`config.mk`:
```
export PLATFORM = ihp-sg13g2
export DESIGN_NAME = mips_cpu_divider
export DESIGN_NICKNAME = d
export VERILOG_FILES = /design/src/rtl/mips_cpu_divider.sv
export SDC_FILE = /design/constraint.sdc
export NUM_CORES = 1
export LEC_CHECK = 0
export ABC_CLOCK_PERIOD_IN_PS = 3500
export BUFFER_PORTS_ARGS = -buffer_cell sg13g2_buf_2
export CAP_MARGIN = 30
export CELL_PAD_IN_SITES_DETAIL_PLACEMENT = 0
export CELL_PAD_IN_SITES_GLOBAL_PLACEMENT = 1
export CORE_MARGIN = 22
export CORE_UTILIZATION = 35
export DETAILED_ROUTE_END_ITERATION = 7
export GPL_TIMING_DRIVEN = 0
export MAX_ROUTING_LAYER = Metal4
export PLACE_DENSITY_LB_ADDON = 0.15
export SYNTH_ARGS = -nofsm -noshare
export SYNTH_HDL_FRONTEND = slang
export SYNTH_SLANG_ARGS = --single-unit
```
`constraint.sdc`:
```
create_clock -name clk -period 3.5 [get_ports clk]
set_input_delay 0.175 -clock clk [delete_from_list [all_inputs] [get_ports clk]]
set_output_delay 0.175 -clock clk [all_outputs]
set_load 0.05 [all_outputs]
```
`src/rtl/mips_cpu_divider.sv`:
```
// mips_cpu_divider: multi-cycle restoring divider for MIPS DIV/DIVU.
// Works on operand magnitudes, producing one quotient bit per clock, and
// applies the sign fix-up in a final cycle. Quotient goes to LO and
// remainder goes to HI.
module mips_cpu_divider #(
    parameter int WIDTH = 32
) (
    input  logic             clk,
    input  logic             reset_n,
    input  logic             start,
    input  logic             sign,
    input  logic [WIDTH-1:0] a,
    input  logic [WIDTH-1:0] b,
    output logic             busy,
    output logic             done,
    output logic [WIDTH-1:0] quotient,
    output logic [WIDTH-1:0] remainder,
    output logic             div_zero
);

    localparam int CW = $clog2(WIDTH);

    localparam logic [1:0] IDLE   = 2'd0;
    localparam logic [1:0] CALC   = 2'd1;
    localparam logic [1:0] FINISH = 2'd2;

    localparam logic [CW-1:0] LAST_CNT = CW'(WIDTH - 1);

    // Conditional two's-complement negate, used for both magnitude and sign fix.
    function automatic logic [WIDTH-1:0] cond_neg(input logic [WIDTH-1:0] v, input logic en);
        logic [WIDTH-1:0] res;
        if (en) begin
            res = (~v) + {{(WIDTH-1){1'b0}}, 1'b1};
        end else begin
            res = v;
        end
        return res;
    endfunction

    logic [1:0]       state_r;
    logic [CW-1:0]    count_r;
    logic             neg_q_r;
    logic             neg_r_r;
    logic [WIDTH-1:0] dvs_r;      // divisor magnitude
    logic [WIDTH-1:0] dvd_r;      // dividend shifting out, quotient shifting in
    logic [WIDTH-1:0] rem_r;      // partial remainder
    logic             busy_r;
    logic             done_r;
    logic [WIDTH-1:0] quotient_r;
    logic [WIDTH-1:0] remainder_r;
    logic             div_zero_r;

    // The trial subtraction is one bit wider than the operands, so a
    // magnitude of 2^(WIDTH-1) or a divisor near 2^WIDTH never overflows.
    logic [WIDTH:0]   shifted_s;
    logic [WIDTH:0]   trial_s;
    logic [WIDTH-1:0] rem_next_s;
    logic [WIDTH-1:0] dvd_next_s;

    assign shifted_s = {rem_r, dvd_r[WIDTH-1]};
    assign trial_s   = shifted_s - {1'b0, dvs_r};

    // One restoring step: keep the trial difference when it is non-negative.
    always_comb begin
        rem_next_s = shifted_s[WIDTH-1:0];
        dvd_next_s = {dvd_r[WIDTH-2:0], 1'b0};
        if (!trial_s[WIDTH]) begin
            rem_next_s    = trial_s[WIDTH-1:0];
            dvd_next_s[0] = 1'b1;
        end else begin
            rem_next_s    = shifted_s[WIDTH-1:0];
            dvd_next_s[0] = 1'b0;
        end
    end

    // Control FSM, datapath registers and registered outputs.
    always_ff @(posedge clk) begin
        if (!reset_n) begin
            state_r     <= IDLE;
            count_r     <= {CW{1'b0}};
            neg_q_r     <= 1'b0;
            neg_r_r     <= 1'b0;
            dvs_r       <= {WIDTH{1'b0}};
            dvd_r       <= {WIDTH{1'b0}};
            rem_r       <= {WIDTH{1'b0}};
            busy_r      <= 1'b0;
            done_r      <= 1'b0;
            quotient_r  <= {WIDTH{1'b0}};
            remainder_r <= {WIDTH{1'b0}};
            div_zero_r  <= 1'b0;
        end else begin
            done_r <= 1'b0;
            case (state_r)
                IDLE: begin
                    if (start) begin
                        neg_q_r <= sign & (a[WIDTH-1] ^ b[WIDTH-1]);
                        neg_r_r <= sign & a[WIDTH-1];
                        dvd_r   <= cond_neg(a, sign & a[WIDTH-1]);
                        dvs_r   <= cond_neg(b, sign & b[WIDTH-1]);
                        rem_r   <= {WIDTH{1'b0}};
                        count_r <= {CW{1'b0}};
                        busy_r  <= 1'b1;
                        state_r <= CALC;
                    end else begin
                        state_r <= IDLE;
                    end
                end
                CALC: begin
                    rem_r   <= rem_next_s;
                    dvd_r   <= dvd_next_s;
                    count_r <= count_r + {{(CW-1){1'b0}}, 1'b1};
                    if (count_r == LAST_CNT) begin
                        state_r <= FINISH;
                    end else begin
                        state_r <= CALC;
                    end
                end
                FINISH: begin
                    quotient_r  <= cond_neg(dvd_r, neg_q_r);
                    remainder_r <= cond_neg(rem_r, neg_r_r);
                    div_zero_r  <= (dvs_r == {WIDTH{1'b0}});
                    done_r      <= 1'b1;
                    busy_r      <= 1'b0;
                    state_r     <= IDLE;
                end
                default: begin
                    busy_r  <= 1'b0;
                    state_r <= IDLE;
                end
            endcase
        end
    end

    assign busy      = busy_r;
    assign done      = done_r;
    assign quotient  = quotient_r;
    assign remainder = remainder_r;
    assign div_zero  = div_zero_r;

endmodule
```
`ihp-sg13g2_excerpts/config.mk`:
```
# Some lines of ihp-sg13g2/config.mk
# A value set with ?= is a default, which the design's own settings replace.
export DONT_USE_CELLS += \
sg13g2_lgcp_1 \
sg13g2_sighold \
sg13g2_slgcp_1 \
sg13g2_dfrbp_2
export CORE_MARGIN ?= 17.5
export PLACE_DENSITY ?= 0.65
export MIN_ROUTING_LAYER    ?= Metal2
export MAX_ROUTING_LAYER    ?= Metal5
```
`ihp-sg13g2_excerpts/tech.lef`:
```
# Some lines of ihp-sg13g2/lef/sg13g2_tech.lef
LAYER Metal2
  TYPE ROUTING ;
  DIRECTION VERTICAL ;
  PITCH 0.48 ;
  WIDTH 0.20 ;
END Metal2
LAYER Metal3
  TYPE ROUTING ;
  DIRECTION HORIZONTAL ;
  PITCH 0.42 ;
  WIDTH 0.20 ;
END Metal3
LAYER Metal4
  TYPE ROUTING ;
  DIRECTION VERTICAL ;
  PITCH 0.48 ;
  WIDTH 0.20 ;
END Metal4
LAYER Metal5
  TYPE ROUTING ;
  DIRECTION HORIZONTAL ;
  PITCH 0.42 ;
  WIDTH 0.20 ;
END Metal5
# Some lines of ihp-sg13g2/lef/sg13g2_stdcell.lef
SITE CoreSite
  CLASS CORE ;
  SIZE 0.48 BY 3.78 ;
END CoreSite
```
`ihp-sg13g2_excerpts/setRC.tcl`:
```
# Some lines of ihp-sg13g2/setRC.tcl
# kohm/um and pF/um, for estimates until the routed wires are extracted.
set_layer_rc -layer Metal2 -resistance 2.53519E-03 -capacitance 1.69121E-04
set_layer_rc -layer Metal3 -resistance 1.54329E-03 -capacitance 1.82832E-04
set_layer_rc -layer Metal4 -resistance 6.31424E-04 -capacitance 1.66454E-04
set_layer_rc -layer Metal5 -resistance 6.84051E-04 -capacitance 8.57431E-05
set_wire_rc -signal -resistance 2.07259E-03 -capacitance 1.73072E-04
set_wire_rc -clock -resistance 2.48603E-03 -capacitance 1.44812E-04
```
`ihp-sg13g2_excerpts/cells.lib`:
```
/* Parts of the Liberty data used for synthesis and timing (excerpt, values as in the source).
   Cells: for some kinds of gate, the type with the most instances after synthesis of the first run.
   It also covers part of the worst setup path after synthesis of the first run. Some of that path's
   arcs have their delay table, in full. Everything else is left out. */
/* ihp-sg13g2/lib/sg13g2_stdcell_typ_1p20V_25C.lib */
library (sg13g2_stdcell_typ_1p20V_25C) {
  delay_model : table_lookup;
  capacitive_load_unit (1,pf);
  leakage_power_unit : "1pW";
  time_unit : "1ns";
  voltage_unit : "1V";
  nom_temperature : 25;
  nom_voltage : 1.2;
  operating_conditions (sg13g2_stdcell_typ_1p20V_25C) {
    process : 1;
    temperature : 25;
    voltage : 1.2;
  }
  lu_table_template (TIMING_DELAY_7x7ds1) {
    variable_1 : input_net_transition;
    variable_2 : total_output_net_capacitance;
  }
  cell (sg13g2_buf_4) {
    area : 14.5152;
    pin (X) {
      direction : "output";
      function : "A";
      timing () {
        related_pin : "A";
        timing_sense : positive_unate;
        timing_type : combinational;
        cell_fall (TIMING_DELAY_7x7ds1) {
          index_1 ("0.0186, 0.0966, 0.174, 0.3294, 0.6408, 1.263, 2.5074");
          index_2 ("0.001, 0.0936, 0.156, 0.2592, 0.432, 0.72, 1.2");
          values ( \
            "0.0624446, 0.126646, 0.162059, 0.219971, 0.3164, 0.47678, 0.744084", \
            "0.0998451, 0.165055, 0.200625, 0.258456, 0.354944, 0.515315, 0.782426", \
            "0.124525, 0.191821, 0.227359, 0.285247, 0.381483, 0.541902, 0.809068", \
            "0.159644, 0.231784, 0.267445, 0.325087, 0.421314, 0.581694, 0.848629", \
            "0.206049, 0.287523, 0.324136, 0.381138, 0.476863, 0.636349, 0.903047", \
            "0.260422, 0.356317, 0.393672, 0.451581, 0.546171, 0.704788, 0.970741", \
            "0.316414, 0.433542, 0.476436, 0.536923, 0.632485, 0.792146, 1.05667" \
          );
        }
      }
    }
    pin (A) {
      direction : "input";
      capacitance : 0.00370215;
      rise_capacitance : 0.0038592;
      fall_capacitance : 0.00354511;
    }
  }
  cell (sg13g2_dfrbpq_1) {
    area : 48.9888;
    cell_leakage_power : 510.516;
    pin (Q) {
      direction : "output";
      function : "IQ";
    }
    pin (CLK) {
      direction : "input";
      capacitance : 0.00276968;
      rise_capacitance : 0.00296935;
      fall_capacitance : 0.00253673;
    }
    pin (D) {
      direction : "input";
      capacitance : 0.00141962;
      rise_capacitance : 0.00140953;
      fall_capacitance : 0.00142972;
    }
    pin (RESET_B) {
      direction : "input";
      capacitance : 0.00508666;
      rise_capacitance : 0.00509659;
      fall_capacitance : 0.00507838;
    }
    ff (IQ,IQN) {
      clear : "RESET_B'";
      clocked_on : "CLK";
      next_state : "D";
    }
  }
  cell (sg13g2_nand2_1) {
    area : 7.2576;
    cell_leakage_power : 81.2456;
    pin (Y) {
      direction : "output";
      function : "!(A*B)";
    }
    pin (A) {
      direction : "input";
      capacitance : 0.00288593;
      rise_capacitance : 0.00292764;
      fall_capacitance : 0.00284422;
    }
    pin (B) {
      direction : "input";
      capacitance : 0.00297812;
      rise_capacitance : 0.00309603;
      fall_capacitance : 0.0028602;
    }
  }
  cell (sg13g2_nand2b_2) {
    area : 14.5152;
    pin (Y) {
      direction : "output";
      function : "!(!A_N*B)";
      timing () {
        related_pin : "B";
        timing_sense : negative_unate;
        timing_type : combinational;
        cell_fall (TIMING_DELAY_7x7ds1) {
          index_1 ("0.0186, 0.0966, 0.174, 0.3294, 0.6408, 1.263, 2.5074");
          index_2 ("0.001, 0.0468, 0.078, 0.1296, 0.216, 0.36, 0.6");
          values ( \
            "0.0274965, 0.129096, 0.195818, 0.305778, 0.489816, 0.795967, 1.30659", \
            "0.0485484, 0.170376, 0.237851, 0.348011, 0.532262, 0.838785, 1.34963", \
            "0.0602434, 0.206255, 0.277839, 0.389677, 0.573805, 0.880281, 1.39175", \
            "0.0761152, 0.262702, 0.346226, 0.467526, 0.655995, 0.963397, 1.47363", \
            "0.099079, 0.347005, 0.453088, 0.598841, 0.810331, 1.13004, 1.64208", \
            "0.131598, 0.468002, 0.607383, 0.796731, 1.05601, 1.42521, 1.97253", \
            "0.178514, 0.631787, 0.824381, 1.07649, 1.41881, 1.88333, 2.53376" \
          );
        }
      }
    }
    pin (A_N) {
      direction : "input";
      capacitance : 0.00219968;
      rise_capacitance : 0.00223209;
      fall_capacitance : 0.00216728;
    }
    pin (B) {
      direction : "input";
      capacitance : 0.00561566;
      rise_capacitance : 0.00570838;
      fall_capacitance : 0.00552294;
    }
  }
  cell (sg13g2_nor2_1) {
    area : 7.2576;
    cell_leakage_power : 82.9235;
    pin (Y) {
      direction : "output";
      function : "!(A+B)";
    }
    pin (A) {
      direction : "input";
      capacitance : 0.00304068;
      rise_capacitance : 0.00301218;
      fall_capacitance : 0.00306918;
    }
    pin (B) {
      direction : "input";
      capacitance : 0.00291906;
      rise_capacitance : 0.00299277;
      fall_capacitance : 0.00284534;
    }
  }
  cell (sg13g2_nor3_2) {
    area : 16.3296;
    pin (Y) {
      direction : "output";
      function : "!(A+B+C)";
      timing () {
        related_pin : "C";
        timing_sense : negative_unate;
        timing_type : combinational;
        cell_rise (TIMING_DELAY_7x7ds1) {
          index_1 ("0.0186, 0.0966, 0.174, 0.3294, 0.6408, 1.263, 2.5074");
          index_2 ("0.001, 0.0468, 0.078, 0.1296, 0.216, 0.36, 0.6");
          values ( \
            "0.0462979, 0.253526, 0.390759, 0.617562, 0.997037, 1.62928, 2.68308", \
            "0.0695274, 0.282839, 0.420789, 0.648393, 1.02916, 1.66096, 2.71514", \
            "0.0837911, 0.313448, 0.451341, 0.678827, 1.05892, 1.69223, 2.74592", \
            "0.103388, 0.372808, 0.514885, 0.74282, 1.1224, 1.75539, 2.80949", \
            "0.131708, 0.469908, 0.631673, 0.872589, 1.25616, 1.88833, 2.94145", \
            "0.171893, 0.606864, 0.806901, 1.08925, 1.50625, 2.1514, 3.20189", \
            "0.229713, 0.794729, 1.05377, 1.40776, 1.91268, 2.63493, 3.73142" \
          );
        }
      }
    }
    pin (A) {
      direction : "input";
      capacitance : 0.00575969;
      rise_capacitance : 0.00569391;
      fall_capacitance : 0.00582547;
    }
    pin (B) {
      direction : "input";
      capacitance : 0.0057518;
      rise_capacitance : 0.00575015;
      fall_capacitance : 0.00575344;
    }
    pin (C) {
      direction : "input";
      capacitance : 0.00557185;
      rise_capacitance : 0.00574315;
      fall_capacitance : 0.00540054;
    }
  }
  cell (sg13g2_xnor2_1) {
    area : 14.5152;
    cell_leakage_power : 194.767;
    pin (Y) {
      direction : "output";
      function : "!(A^B)";
    }
    pin (A) {
      direction : "input";
      capacitance : 0.00562179;
      rise_capacitance : 0.00565498;
      fall_capacitance : 0.0055886;
    }
    pin (B) {
      direction : "input";
      capacitance : 0.00508831;
      rise_capacitance : 0.00510961;
      fall_capacitance : 0.00506701;
    }
  }
}
```
# The excerpt's cells in the synthesized netlist of the first run
[synth_cells_by_type]
columns = ["lib_cell", "n", "area_um2"]
rows = [
  ["nor2_1", 202, 1466.0],
  ["nand2_1", 181, 1313.6],
  ["dfrbpq_1", 172, 8426.1],
  ["xnor2_1", 134, 1945.0],
  ["buf_4", 8, 116.1],
  ["nor3_2", 4, 65.3],
  ["nand2b_2", 1, 14.5],
  ["types not in the excerpt (29)", 848, 8120.5],
  ["all cells", 1550, 21467.2],
]

# Cell delays on the worst setup path before layout of the first run
# Ideal clock, no wire load.
[synth_launch]
path_type = "reg-to-reg"
launch_clk_at_ns = 0.0000
[synth_arcs]
columns = ["lib_cell", "arc", "edge_in_out", "in_slew_ns", "fanout", "load_pF", "arc_delay_ns", "t_out_ns"]
rows = [
  ["dfrbpq_1", "CLK -> Q", "rise -> fall", 0.0000, 1, 0.0168, 0.1839, 0.1839],
  ["buf_16", "A -> X", "fall -> fall", 0.0597, 7, 0.0207, 0.0862, 0.2700],
  ["or4_1", "A -> X", "fall -> fall", 0.0213, 1, 0.0036, 0.1971, 0.4672],
  ["buf_4", "A -> X", "fall -> fall", 0.0439, 4, 0.0142, 0.0838, 0.5509],
  ["nor4_2", "D -> Y", "fall -> rise", 0.0268, 3, 0.0092, 0.1146, 0.6656],
  ["nand4_1", "D -> Y", "rise -> fall", 0.1414, 3, 0.0104, 0.1968, 0.8624],
  ["nor4_2", "D -> Y", "fall -> rise", 0.1538, 2, 0.0080, 0.1433, 1.0057],
  ["nand2b_2", "B -> Y", "rise -> fall", 0.1431, 3, 0.0114, 0.0866, 1.0923],
  ["nor3_2", "C -> Y", "fall -> rise", 0.0665, 4, 0.0123, 0.1128, 1.2050],
  ["nand4_1", "C -> Y", "rise -> fall", 0.1183, 4, 0.0118, 0.1987, 1.4037],
  ["or3_2", "B -> X", "fall -> fall", 0.1677, 3, 0.0083, 0.2273, 1.6310],
  ["or3_2", "C -> X", "fall -> fall", 0.0506, 3, 0.0083, 0.1739, 1.8049],
  ["or3_1", "C -> X", "fall -> fall", 0.0493, 2, 0.0060, 0.1407, 1.9456],
  ["o21ai_1", "A2 -> Y", "fall -> rise", 0.0434, 1, 0.0052, 0.0980, 2.0436],
  ["xor2_1", "B -> X", "rise -> rise", 0.0908, 1, 0.0035, 0.1186, 2.1622],
  ["o21ai_1", "A2 -> Y", "rise -> fall", 0.0614, 1, 0.0014, 0.0540, 2.2162],
]
[synth_capture]
arrival_ns = 2.2162
required_time_ns = 3.3766
setup_slack_ns = 1.1604

==> summary.md, run 1 <==
| Metric | Value |
|---|---|
| Pwr Density | 206 nW/um2 |
| Max Clock Skew | approximately 7 ps |
| Grt total ovfl | 0 |
| CTS root buf | buf_8 |
| Initial cell density of the core | ~35% |
| Share of layout cells above drive strength 1 | 11.0% |
| Clk sinks | 172 |
| Wire per inst | 28.9 um |
| Die area | between 80000 and 90000 um2 |
| Register clock-pin slew on the reported worst setup and hold paths | 30 ps |
| Worst EP arrival | between 3000 and 4000 ps |
| Synthesized area per cell | 13.9 um2 |
| Vias per cell | 5.68 |
| Initial drt markers | 513 |
| Vias post-DR | 11400 |
| Worst-case reg-to-reg path depth | 22 |
| Core area | 60700 um2 |
| CTS buffer count | 49 |
| R2R Path End | rem_r[13]$_SDFFE_PN0P_ |
| Final Non-Filler Cells | around 2000 |
| ANT nets after route | 0 |
| Slew headroom | 83.7% |
| Vias in the first global route | ~12000 |
| Mapped Cells | 1550 |
| Max_cap viols | 0 |
| Mapped Area | 21500 um2 |
| Hold WS | 32.1 ps |
| Layout Nets | 2061 |
| CP Cell Sequence | buf_8, buf_1, nand2b_1, a221oi_1, buf_2, o21ai_1, a21o_1, a21o_1, a221oi_1, or4_1, nand3b_1, buf_1, a22oi_1, or4_1, buf_1, buf_4, buf_2, buf_4, buf_2, nor2_1, xnor2_1, o21ai_1 |
| Slowest-stage cell, CP | a221oi_1 |
| Clock Latency Late Sink | 390 ps |
| Clock Path Buffers | 3 |
| Max-fanout violation count | 1 |
| Final Setup Violations | 0 |
| Flip-flop and latch count after synthesis | 172 |
| Initial DRT Pass Iterations | 5 |
| Final wirelength | between 50 and 60 mm |
| Initial antenna violation count | 0 |
| Crit path depth | 22 |
| Minimum clock period after layout | roughly 3300 ps |
| Failing checks | max-fanout violations |
| F_max | 305 MHz |
| Diode count | 0 |
| Largest net degree at the start of global routing | 17 |
| Path type of the worst min-delay path | in2reg |
| Crit path largest cell delay | 210 ps |
| Crit-path max FO | 8 |
| Cell row count | 65 |
| DRC | 0 |
| Crit Path Category | reg2reg |
| CP Capture Type | flip-flop |
| Actual slew at the worst max-slew pin | 408 ps |
| Total I/O pin count | between 100 and 150 |
| Depth of the CTS H-tree | 5 |
| Final Hold Violating Endpoints | 0 |
| YS warnings | 1 |
| Final HPWL from detailed placement | 47.0 mm |
| Leak | 2260 nW |
| Worst hold path stage count | 3 |
| Metal4 WL | 1.71 mm |
| Area grow syn2layout | 21.9% |
| Die W | about 290 um |
| Crit path max-delay family | buffers and inverters |
| Period utilization | between 90% and 100% |
| Tap cells | 0 |
| Cell Count Post-Placement | just under 2000 |
| WL Metal3 | 28.7 mm |
| Final Slew Violations | 0 |
| Outcome | finished with violations |
| Required time worst endpoint | roughly 3700 ps |
| Worst setup path end | rem_r[13]$_SDFFE_PN0P_ |
| Gp weighted congestion | between 0.6 and 0.7 |
| Top Metal Used | Metal4 |
| First-pass GRT wire length | approximately 86 mm |
| Worst R2R Start | rem_r[0]$_SDFFE_PN0P_ |
| CTS tree | done |
| WL Metal2 | 27.5 mm |
| R2R Setup Slk | 220 ps |
| Peak supply drop | 12900 uV |
| Final core utilization | 43.1% |
| I/O Buffers | 132 |
| Die height | 292 um |
| CP bufs+invs | 9 |
| Yosys cell types | 36 |
| Critical path startpoint | rem_r[0]$_SDFFE_PN0P_ |
| GRT Resource Usage Total | 12.4% |
| Setup crit start kind | flip-flop |
| Sequential area share after synthesis | between 30 and 40% |
## metal layers
metal   GRT usage [%]  vias to the layer above
Metal1              -                     6042
Metal2           19.8                     5146
Metal3           16.0                      191
Metal4          0.284                        0
Metal5              -                        -
## cell usage after synthesis (all sizes together)
library cell,n,area share (%)
nor2b,37,1.6
tiehi,1,0.034
nand3b,12,0.71
or3,10,0.61
and3,5,0.30
and2,20,0.85
a22oi,69,3.5
nor4,23,1.4
inv,60,1.5
buf,146,5.6
a221oi,16,1.1
dfrbpq,172,39
a21oi,92,3.9
nor2,202,6.8
nor3,82,3.6
nand3,31,1.3
nand2,181,6.1
or4,10,0.68
a21o,13,0.77
xor2,44,3.0
mux2,1,0.085
and4,6,0.41
nand2b,45,1.9
o21ai,111,4.7
or2,13,0.56
nand4,14,0.71
xnor2,134,9.1
## through the flow
stage | TNS, ps | cell area, um2 | total power (W) | setup slack, ps
after floorplan | 0 | 22700 | 0.00315 | 1160
after global placement | 0 | 23900 | 0.00331 | 276
after detailed placement | 0 | 24500 | 0.00334 | 49.3
after CTS | 0 | 26100 | 0.00542 | 32.2
after global routing | -47.2 | 26200 | 0.00558 | -22.3
final | 0 | 26200 | 0.00539 | 222
## final cells by class
class | count | area (um2)
buffer | 146 | 1210
clock inverter | 12 | 65.3
tie | 172 | 1250
clock buffer | 49 | 1500
sequential | 172 | 8430
timing repair buffer | 221 | 1890
multi-input combinational | 1171 | 11500
inverter | 60 | 327
fill | 3891 | 34600
## logic make-up after synthesis
| kind of cell | synth area share, % |
|---|---|
| muxes | 0.0845 |
| buffers and inverters | 7.15 |
| DFF | 39.3 |
| other | 0.0338 |
| xor gates and xnor gates | 12.0 |
| AOI/OAI and AO/OA | 13.9 |
| and+or+nand+nor | 27.5 |
## tightest hold or removal path, cell delays in order
cell	delay, ps
buf_2	60
xnor2_1	80
a22oi_1	60
## cells in the final DEF, fill, tap and decap left out, drive strengths merged
| cell | count |
|---|---|
| buf | 412 |
| nor2 | 202 |
| nand2 | 181 |
| dfrbpq | 172 |
| tiehi | 172 |
| xnor2 | 134 |
| o21ai | 111 |
| a21oi | 92 |
| nor3 | 82 |
| inv | 72 |
| a22oi | 69 |
| nand2b | 45 |
| xor2 | 44 |
| nor2b | 37 |
| nand3 | 31 |
| nor4 | 23 |
| and2 | 20 |
| a221oi | 16 |
| nand4 | 14 |
| a21o | 13 |
| or2 | 13 |
| nand3b | 12 |
| or4 | 10 |
| or3 | 10 |
| and4 | 6 |
| and3 | 5 |
| dlygate4sd3 | 4 |
| mux2 | 1 |
## report_power, final
part	internal, W	total, W	switching (W)
combinational	0.000210	0.000550	0.000340
clock	0.00137	0.00207	0.000698
sequential	0.00274	0.00277	0.0000326
total	0.00432	0.00539	0.00107
## state kept, by name (all words and copies together) (netlist names)
name       flops
quotient      32
state_r        2
neg_r_r        1
div_zero       1
neg_q_r        1
count_r        5
dvd_r         32
dvs_r         32
rem_r         32
remainder     32
done           1
busy           1
## repair_timing
item	4_1_cts	5_1_grt
hold buffers	4	0
gates resized for setup	0	4
setup buffers	0	2
endpoints found under the hold margin	4	0
endpoints found under the setup margin	0	13
## how the worst min path moves through the flow
stage | from | endpoint | slack (ps)
6_report | b[21] | dvs_r[21]$_SDFFE_PN0P_ | 30
5_1_grt | b[4] | dvs_r[4]$_SDFFE_PN0P_ | 6
4_1_cts | b[21] | dvs_r[21]$_SDFFE_PN0P_ | 1
3_5_place_dp | quotient[31]$_SDFFE_PN0P_ | quotient[31]$_SDFFE_PN0P_ | 290
3_3_place_gp | quotient[31]$_SDFFE_PN0P_ | quotient[31]$_SDFFE_PN0P_ | 280
2_1_floorplan | rem_r[27]$_SDFFE_PN0P_ | rem_r[27]$_SDFFE_PN0P_ | 270
Power figures use the tool's default switching activity.
==> run 2: changes to the inputs <==
--- a/config.mk
+++ b/config.mk
@@ -8,14 +8,13 @@
 export ABC_CLOCK_PERIOD_IN_PS = 3500
 export BUFFER_PORTS_ARGS = -buffer_cell sg13g2_buf_2
 export CAP_MARGIN = 30
-export CELL_PAD_IN_SITES_DETAIL_PLACEMENT = 0
-export CELL_PAD_IN_SITES_GLOBAL_PLACEMENT = 1
 export CORE_MARGIN = 22
 export CORE_UTILIZATION = 35
 export DETAILED_ROUTE_END_ITERATION = 7
 export GPL_TIMING_DRIVEN = 0
 export MAX_ROUTING_LAYER = Metal4
 export PLACE_DENSITY_LB_ADDON = 0.15
+export SLEW_MARGIN = 20
 export SYNTH_ARGS = -nofsm -noshare
 export SYNTH_HDL_FRONTEND = slang
 export SYNTH_SLANG_ARGS = --single-unit
==> run 2 against run 1 <==
The run still ends with max-fanout violations unresolved. Fmax rose by 3.5%. Via count fell by 0.47%. Non-clock buffer count rose by 1. First-iteration DRC count rose by 16%. Critical path type unchanged. Largest power group unchanged. Highest routed layer unchanged.
==> summary.md, run 2 (same netlist as run 1, synthesis figures left out) <==
| Metric | Value |
|---|---|
| RSZ-0062 raised after global routing | false |
| Grt total ovfl | 0 |
| Comb power frac | 10.0% |
| Gp weighted congestion | 0.639 |
| Metal4 WL | 874 um |
| WL Metal2 | approximately 28 mm |
| CTS root buf | buf_8 |
| ANT nets after route | 0 |
| Placement Setup Slack | 143 ps |
| Vias post-DR | 11300 |
| Failing checks | max-fanout violations |
| Setup TNS | 0 ps |
| Most frequent cells in the layout | buf_1, nor2_1, nand2_1 |
| Most common cell after layout, fill and taps aside | buf_1 |
| I/O Buffers | about 130 |
| Final Slew Violations | 0 |
| Initial DRT Pass Iterations | 5 |
| Register clock-pin slew on the reported worst setup and hold paths | 30 ps |
| Minimum clock period after layout | 3170 ps |
| Peak supply drop | 6480 uV |
| DRC | 0 |
| Cell row count | between 60 and 70 |
| Final worst slack | 333 ps |
| Die W | 292 um |
| WL Metal3 | 25.8 mm |
| Sequential Power Share | 51.7% |
| Final Setup Violations | 0 |
| Clock Path Buffers | 3 |
| Actual slew at the worst max-slew pin | 372 ps |
| Crit Path Category | reg2reg |
| Initial antenna violation count | 0 |
| Total I/O pin count | 135 |
| Clk sinks | 172 |
| F_max | approximately 320 MHz |
| Final wirelength | 54.4 mm |
| Initial drt markers | 595 |
| Worst EP arrival | 3420 ps |
| Leak | 2260 nW |
| Final Hold Violating Endpoints | 0 |
| Wire per inst | roughly 27 um |
| Outcome | finished with violations |
| Max_cap viols | 0 |
| Hold WS | 32.4 ps |
| Clock Latency Late Sink | 390 ps |
| Diode count | 0 |
| Max Clock Skew | 17.3 ps |
| Crit-path max FO | 8 |
| CTS buffer count | 49 |
| First-pass GRT wire length | 82.1 mm |
| Area grow syn2layout | 21.9% |
| Die height | 292 um |
| CP Capture Type | flip-flop |
| Tap cells | 0 |
| Final HPWL from detailed placement | 44.8 mm |
| Depth of the CTS H-tree | 5 |
| Die area | around 85000 um2 |
| Max-fanout violation count | 1 |
| Period utilization | roughly 90% |
| Slew headroom | between 80% and 90% |
| Pwr Density | 205 nW/um2 |
| Setup crit start kind | flip-flop |
| Initial cell density of the core | 35.3% |
| Pint | around 0.0043 W |
| GRT Resource Usage Total | between 10% and 20% |
| Vias in the first global route | roughly 12000 |
| Sw frac | 19.5% |
| Share of layout cells above drive strength 1 | 10.9% |
| Core area | 60700 um2 |
| Sw Pwr | 0.00105 W |
| Largest net degree at the start of global routing | 17 |
| Top Metal Used | Metal4 |
| CTS tree | done |
| Required time worst endpoint | 3750 ps |
| Path type of the worst min-delay path | in2reg |
| Vias per cell | 5.65 |
| Clk network pwr share | 38.4% |
| Layout Nets | 2062 |
-- run 2: cell types whose count changed in the layout (fill, tap and decap cells not counted) --
| cell | previous run | this run |
|---|---|---|
| nor3_1 | 77 | 78 |
| buf_2 | 147 | 146 |
| buf_1 | 205 | 208 |
| nor3_2 | 5 | 4 |
| dlygate4sd3_1 | 4 | 3 |
-- run 2: path summary, 6_finish.rpt --
check,from,to,slack (ps),depth (start not counted)
max,rem_r[13]$_SDFFE_PN0P_,rem_r[13]$_SDFFE_PN0P_,330,22
min,b[5],dvs_r[5]$_SDFFE_PN0P_,30,3
max reg2reg,rem_r[13]$_SDFFE_PN0P_,rem_r[13]$_SDFFE_PN0P_,330,22
min reg2reg,quotient[30]$_SDFFE_PN0P_,quotient[30]$_SDFFE_PN0P_,300,2
-- run 2: final cells by class --
cell class,instances,area [um2]
fill,3899,34600
timing repair buffer,222,1880
sequential,172,8430
multi-input combinational,1171,11500
buffer,146,1210
inverter,60,327
clock inverter,12,65.3
tie,172,1250
clock buffer,49,1500
-- run 2: metal layers --
layer / vias to the layer above / GRT usage [%]
Metal5: - / -
Metal4: 0 / 0
Metal3: 187 / 14.5
Metal2: 5107 / 19.8
Metal1: 6032 / -
-- run 2: what timing repair did --
action	in CTS	in global routing
gates resized for setup	0	3
endpoints found under the hold margin	2	1
hold buffers	2	1
setup buffers	0	4
setup endpoints to repair	0	13
-- run 2: worst max-delay path, cell delays in order (launching register included) --
cell and delay, ps:
dfrbpq_1 170, buf_1 110, buf_1 230, or2_1 140, buf_1 130, o21ai_1 70, a221oi_1 160, buf_1 160
nand2b_1 120, nand3b_1 110, and4_1 190, nand3b_1 90, buf_1 130, a22oi_1 140, or4_1 120, buf_1 90
buf_4 110, buf_2 160, buf_4 150, buf_1 190, nor2_1 90, xnor2_1 100, o21ai_1 90
-- run 2: power groups by stage --
stage | clock (W) | sequential, W | combinational [W]
global route | 0.00218 | 0.00278 | 0.000596
floorplan | 0 | 0.00279 | 0.000365
CTS | 0.00209 | 0.00277 | 0.000530
finish | 0.00206 | 0.00277 | 0.000536
global placement | 0 | 0.00280 | 0.000505
detailed placement | 0 | 0.00280 | 0.000526
-- run 2: per-stage QoR --
step	std cells	total power [W]	area (um2)	util, %
after floorplan	1721	0.00315	22700	-
final	2004	0.00537	26200	43.1
after CTS	1999	0.00539	26100	43.0
after global placement	1853	0.00330	23900	39.4
after global routing	2004	0.00555	26200	43.1
after detailed placement	1936	0.00332	24500	40.4
==> run 3: changes to the inputs <==
--- a/config.mk
+++ b/config.mk
@@ -13,7 +13,6 @@
 export DETAILED_ROUTE_END_ITERATION = 7
 export GPL_TIMING_DRIVEN = 0
 export MAX_ROUTING_LAYER = Metal4
-export PLACE_DENSITY_LB_ADDON = 0.15
 export SLEW_MARGIN = 20
 export SYNTH_ARGS = -nofsm -noshare
 export SYNTH_HDL_FRONTEND = slang
==> run 3 against run 2 <==
The run still ends with max-fanout violations unresolved. Die area did not move. Clock skew decreased by 10 ps. Worst setup slack worse by 130 ps. First-iteration DRC count increased by 14%. Wire length shrank 2.9%. Critical path type unchanged.
==> summary.md, run 3 (same netlist as run 1, synthesis figures left out) <==
| Metric | Value |
|---|---|
| Worst hold path stage count | 3 |
| R2R Path End | rem_r[29]$_SDFFE_PN0P_ |
| Max_cap viols | 0 |
| Setup crit start kind | flip-flop |
| Diode count | 0 |
| Wire per inst | about 26 um |
| Worst-case reg-to-reg path depth | 21 |
| Clock Latency Late Sink | 380 ps |
| CTS buffer count | just under 50 |
| DRC | 0 |
| Die W | 292 um |
| Clk sinks | 172 |
| Slew headroom | about 83% |
| Cell row count | 65 |
| Final Non-Filler Cells | 2000 |
| Max-fanout violation count | 1 |
| Min-delay src | b[22] |
| CTS tree | done |
| Required time worst endpoint | 3760 ps |
| Setup TNS | 0 ps |
| Share of layout cells above drive strength 1 | 10.9% |
| Final wirelength | 52.8 mm |
| Largest net degree at the start of global routing | 17 |
| Failing checks | max-fanout violations |
| Actual slew at the worst max-slew pin | 436 ps |
| Final Setup Violations | 0 |
| R2R Setup Slk | 200 ps |
| I/O Buffers | 132 |
| Die area | 85100 um2 |
| Path type of the worst min-delay path | in2reg |
| Final Hold Violating Endpoints | 0 |
| Register clock-pin slew on the reported worst setup and hold paths | 30 ps |
| GRT Resource Usage Total | 11.3% |
| Clock Path Buffers | 3 |
| DP Area | 24500 um2 |
| Vias in the first global route | 11700 |
| CTS root buf | buf_8 |
| Peak supply drop | 5470 uV |
| Final HPWL from detailed placement | 43.5 mm |
| Total I/O pin count | between 100 and 150 |
| F_max | approximately 300 MHz |
| Crit Path Category | reg2reg |
| Leak | 2280 nW |
| First-pass GRT wire length | a little over 80 mm |
| Minimum clock period after layout | about 3300 ps |
| Core area | 60700 um2 |
| Area grow syn2layout | 21.7% |
| Crit-path max FO | 8 |
| Worst EP arrival | 3550 ps |
| Grt total ovfl | 0 |
| Pwr Density | 205 nW/um2 |
| Outcome | finished with violations |
| Worst R2R Start | rem_r[0]$_SDFFE_PN0P_ |
| Initial cell density of the core | 35.3% |
| Most frequent cells in the layout | buf_1, nor2_1, nand2_1 |
| Initial DRT Pass Iterations | 4 |
| Max Clock Skew | 6.85 ps |
| Vias per cell | 5.82 |
| Gp weighted congestion | 0.632 |
| Vias post-DR | ~12000 |
| Hold path endpoint | dvs_r[22]$_SDFFE_PN0P_ |
| ANT nets after route | 0 |
| Cell Count Post-Placement | 1936 |
| Period utilization | 94.1% |
| Layout Nets | 2058 |
| Final Slew Violations | 0 |
| Tap cells | 0 |
| Design area | 26100 um2 |
| Initial drt markers | 678 |
| Most common cell after layout, fill and taps aside | buf_1 |
| Initial antenna violation count | 0 |
| CP Capture Type | flip-flop |
| Depth of the CTS H-tree | 5 |
| Die height | 292 um |
## run 3: layout make-up
class	instances	area, um2
Fill cell	3830	34600
Multi-Input combinational cell	1171	11500
Sequential cell	172	8430
Timing Repair Buffer	218	1840
Clock buffer	49	1500
Tie cell	172	1250
Buffer	146	1210
Inverter	60	327
Clock inverter	12	65.3
## run 3: how the worst max path moves through the flow
stage,start,to,slack (ps),cells past startpoint
finish,rem_r[0]$_SDFFE_PN0P_,rem_r[29]$_SDFFE_PN0P_,200,21
global route,rem_r[0]$_SDFFE_PN0P_,rem_r[29]$_SDFFE_PN0P_,-20,21
CTS,rem_r[0]$_SDFFE_PN0P_,rem_r[29]$_SDFFE_PN0P_,120,21
detailed placement,rem_r[0]$_SDFFE_PN0P_,rem_r[29]$_SDFFE_PN0P_,150,21
global placement,rem_r[0]$_SDFFE_PN0P_,remainder[30]$_SDFFE_PN0P_,770,16
floorplan,dvd_r[0]$_SDFFE_PN0P_,quotient[31]$_SDFFE_PN0P_,1160,15
## run 3: routing by layer
layer / vias to the layer above / wire length, um / track usage, %
Metal5: - / 0 / -
Metal4: 0 / 2400 / 0.395
Metal3: 313 / 23000 / 12.6
Metal2: 5291 / 27500 / 20.4
Metal1: 6038 / - / -
## run 3: power breakdown
| group | switching, W | internal, W |
|---|---|---|
| Clock | 0.000671 | 0.00137 |
| Combinational | 0.000320 | 0.000209 |
| Sequential | 0.0000336 | 0.00274 |
| Total | 0.00102 | 0.00432 |
## run 3: critical path, stage by stage (launching register included)
cell and delay (ps):
dfrbpq_1 190, buf_8 70, buf_1 210, nand2b_1 130, a221oi_1 180, buf_2 140
o21ai_1 90, a21o_1 180, a21o_1 170, a22oi_1 200, a22oi_1 200, nor4_2 220
nor4_1 110, or4_1 220, buf_1 90, buf_4 90, buf_2 140, buf_4 110
buf_1 160, nor3_1 140, o21ai_1 100, nand3b_1 50
## run 3: metrics by stage
stage / power (W) / hold WS [ps] / util [%] / worst slack, ps
after floorplan: 0.00315 / 271 / - / 1160
after global placement: 0.00329 / 279 / 39.4 / 768
after detailed placement: 0.00331 / 289 / 40.4 / 151
after CTS: 0.00535 / 7.66 / 42.9 / 125
after global routing: 0.00551 / 1.68 / 43.0 / -24.3
final: 0.00534 / 33.1 / 43.0 / 205
## run 3: what timing repair did
item                       4_1_cts  5_1_grt
setup buffers                    0        1
hold endpoints to repair         0        2
setup endpoints to repair        0       12
gates resized for setup          0        1
hold buffers                     0        2
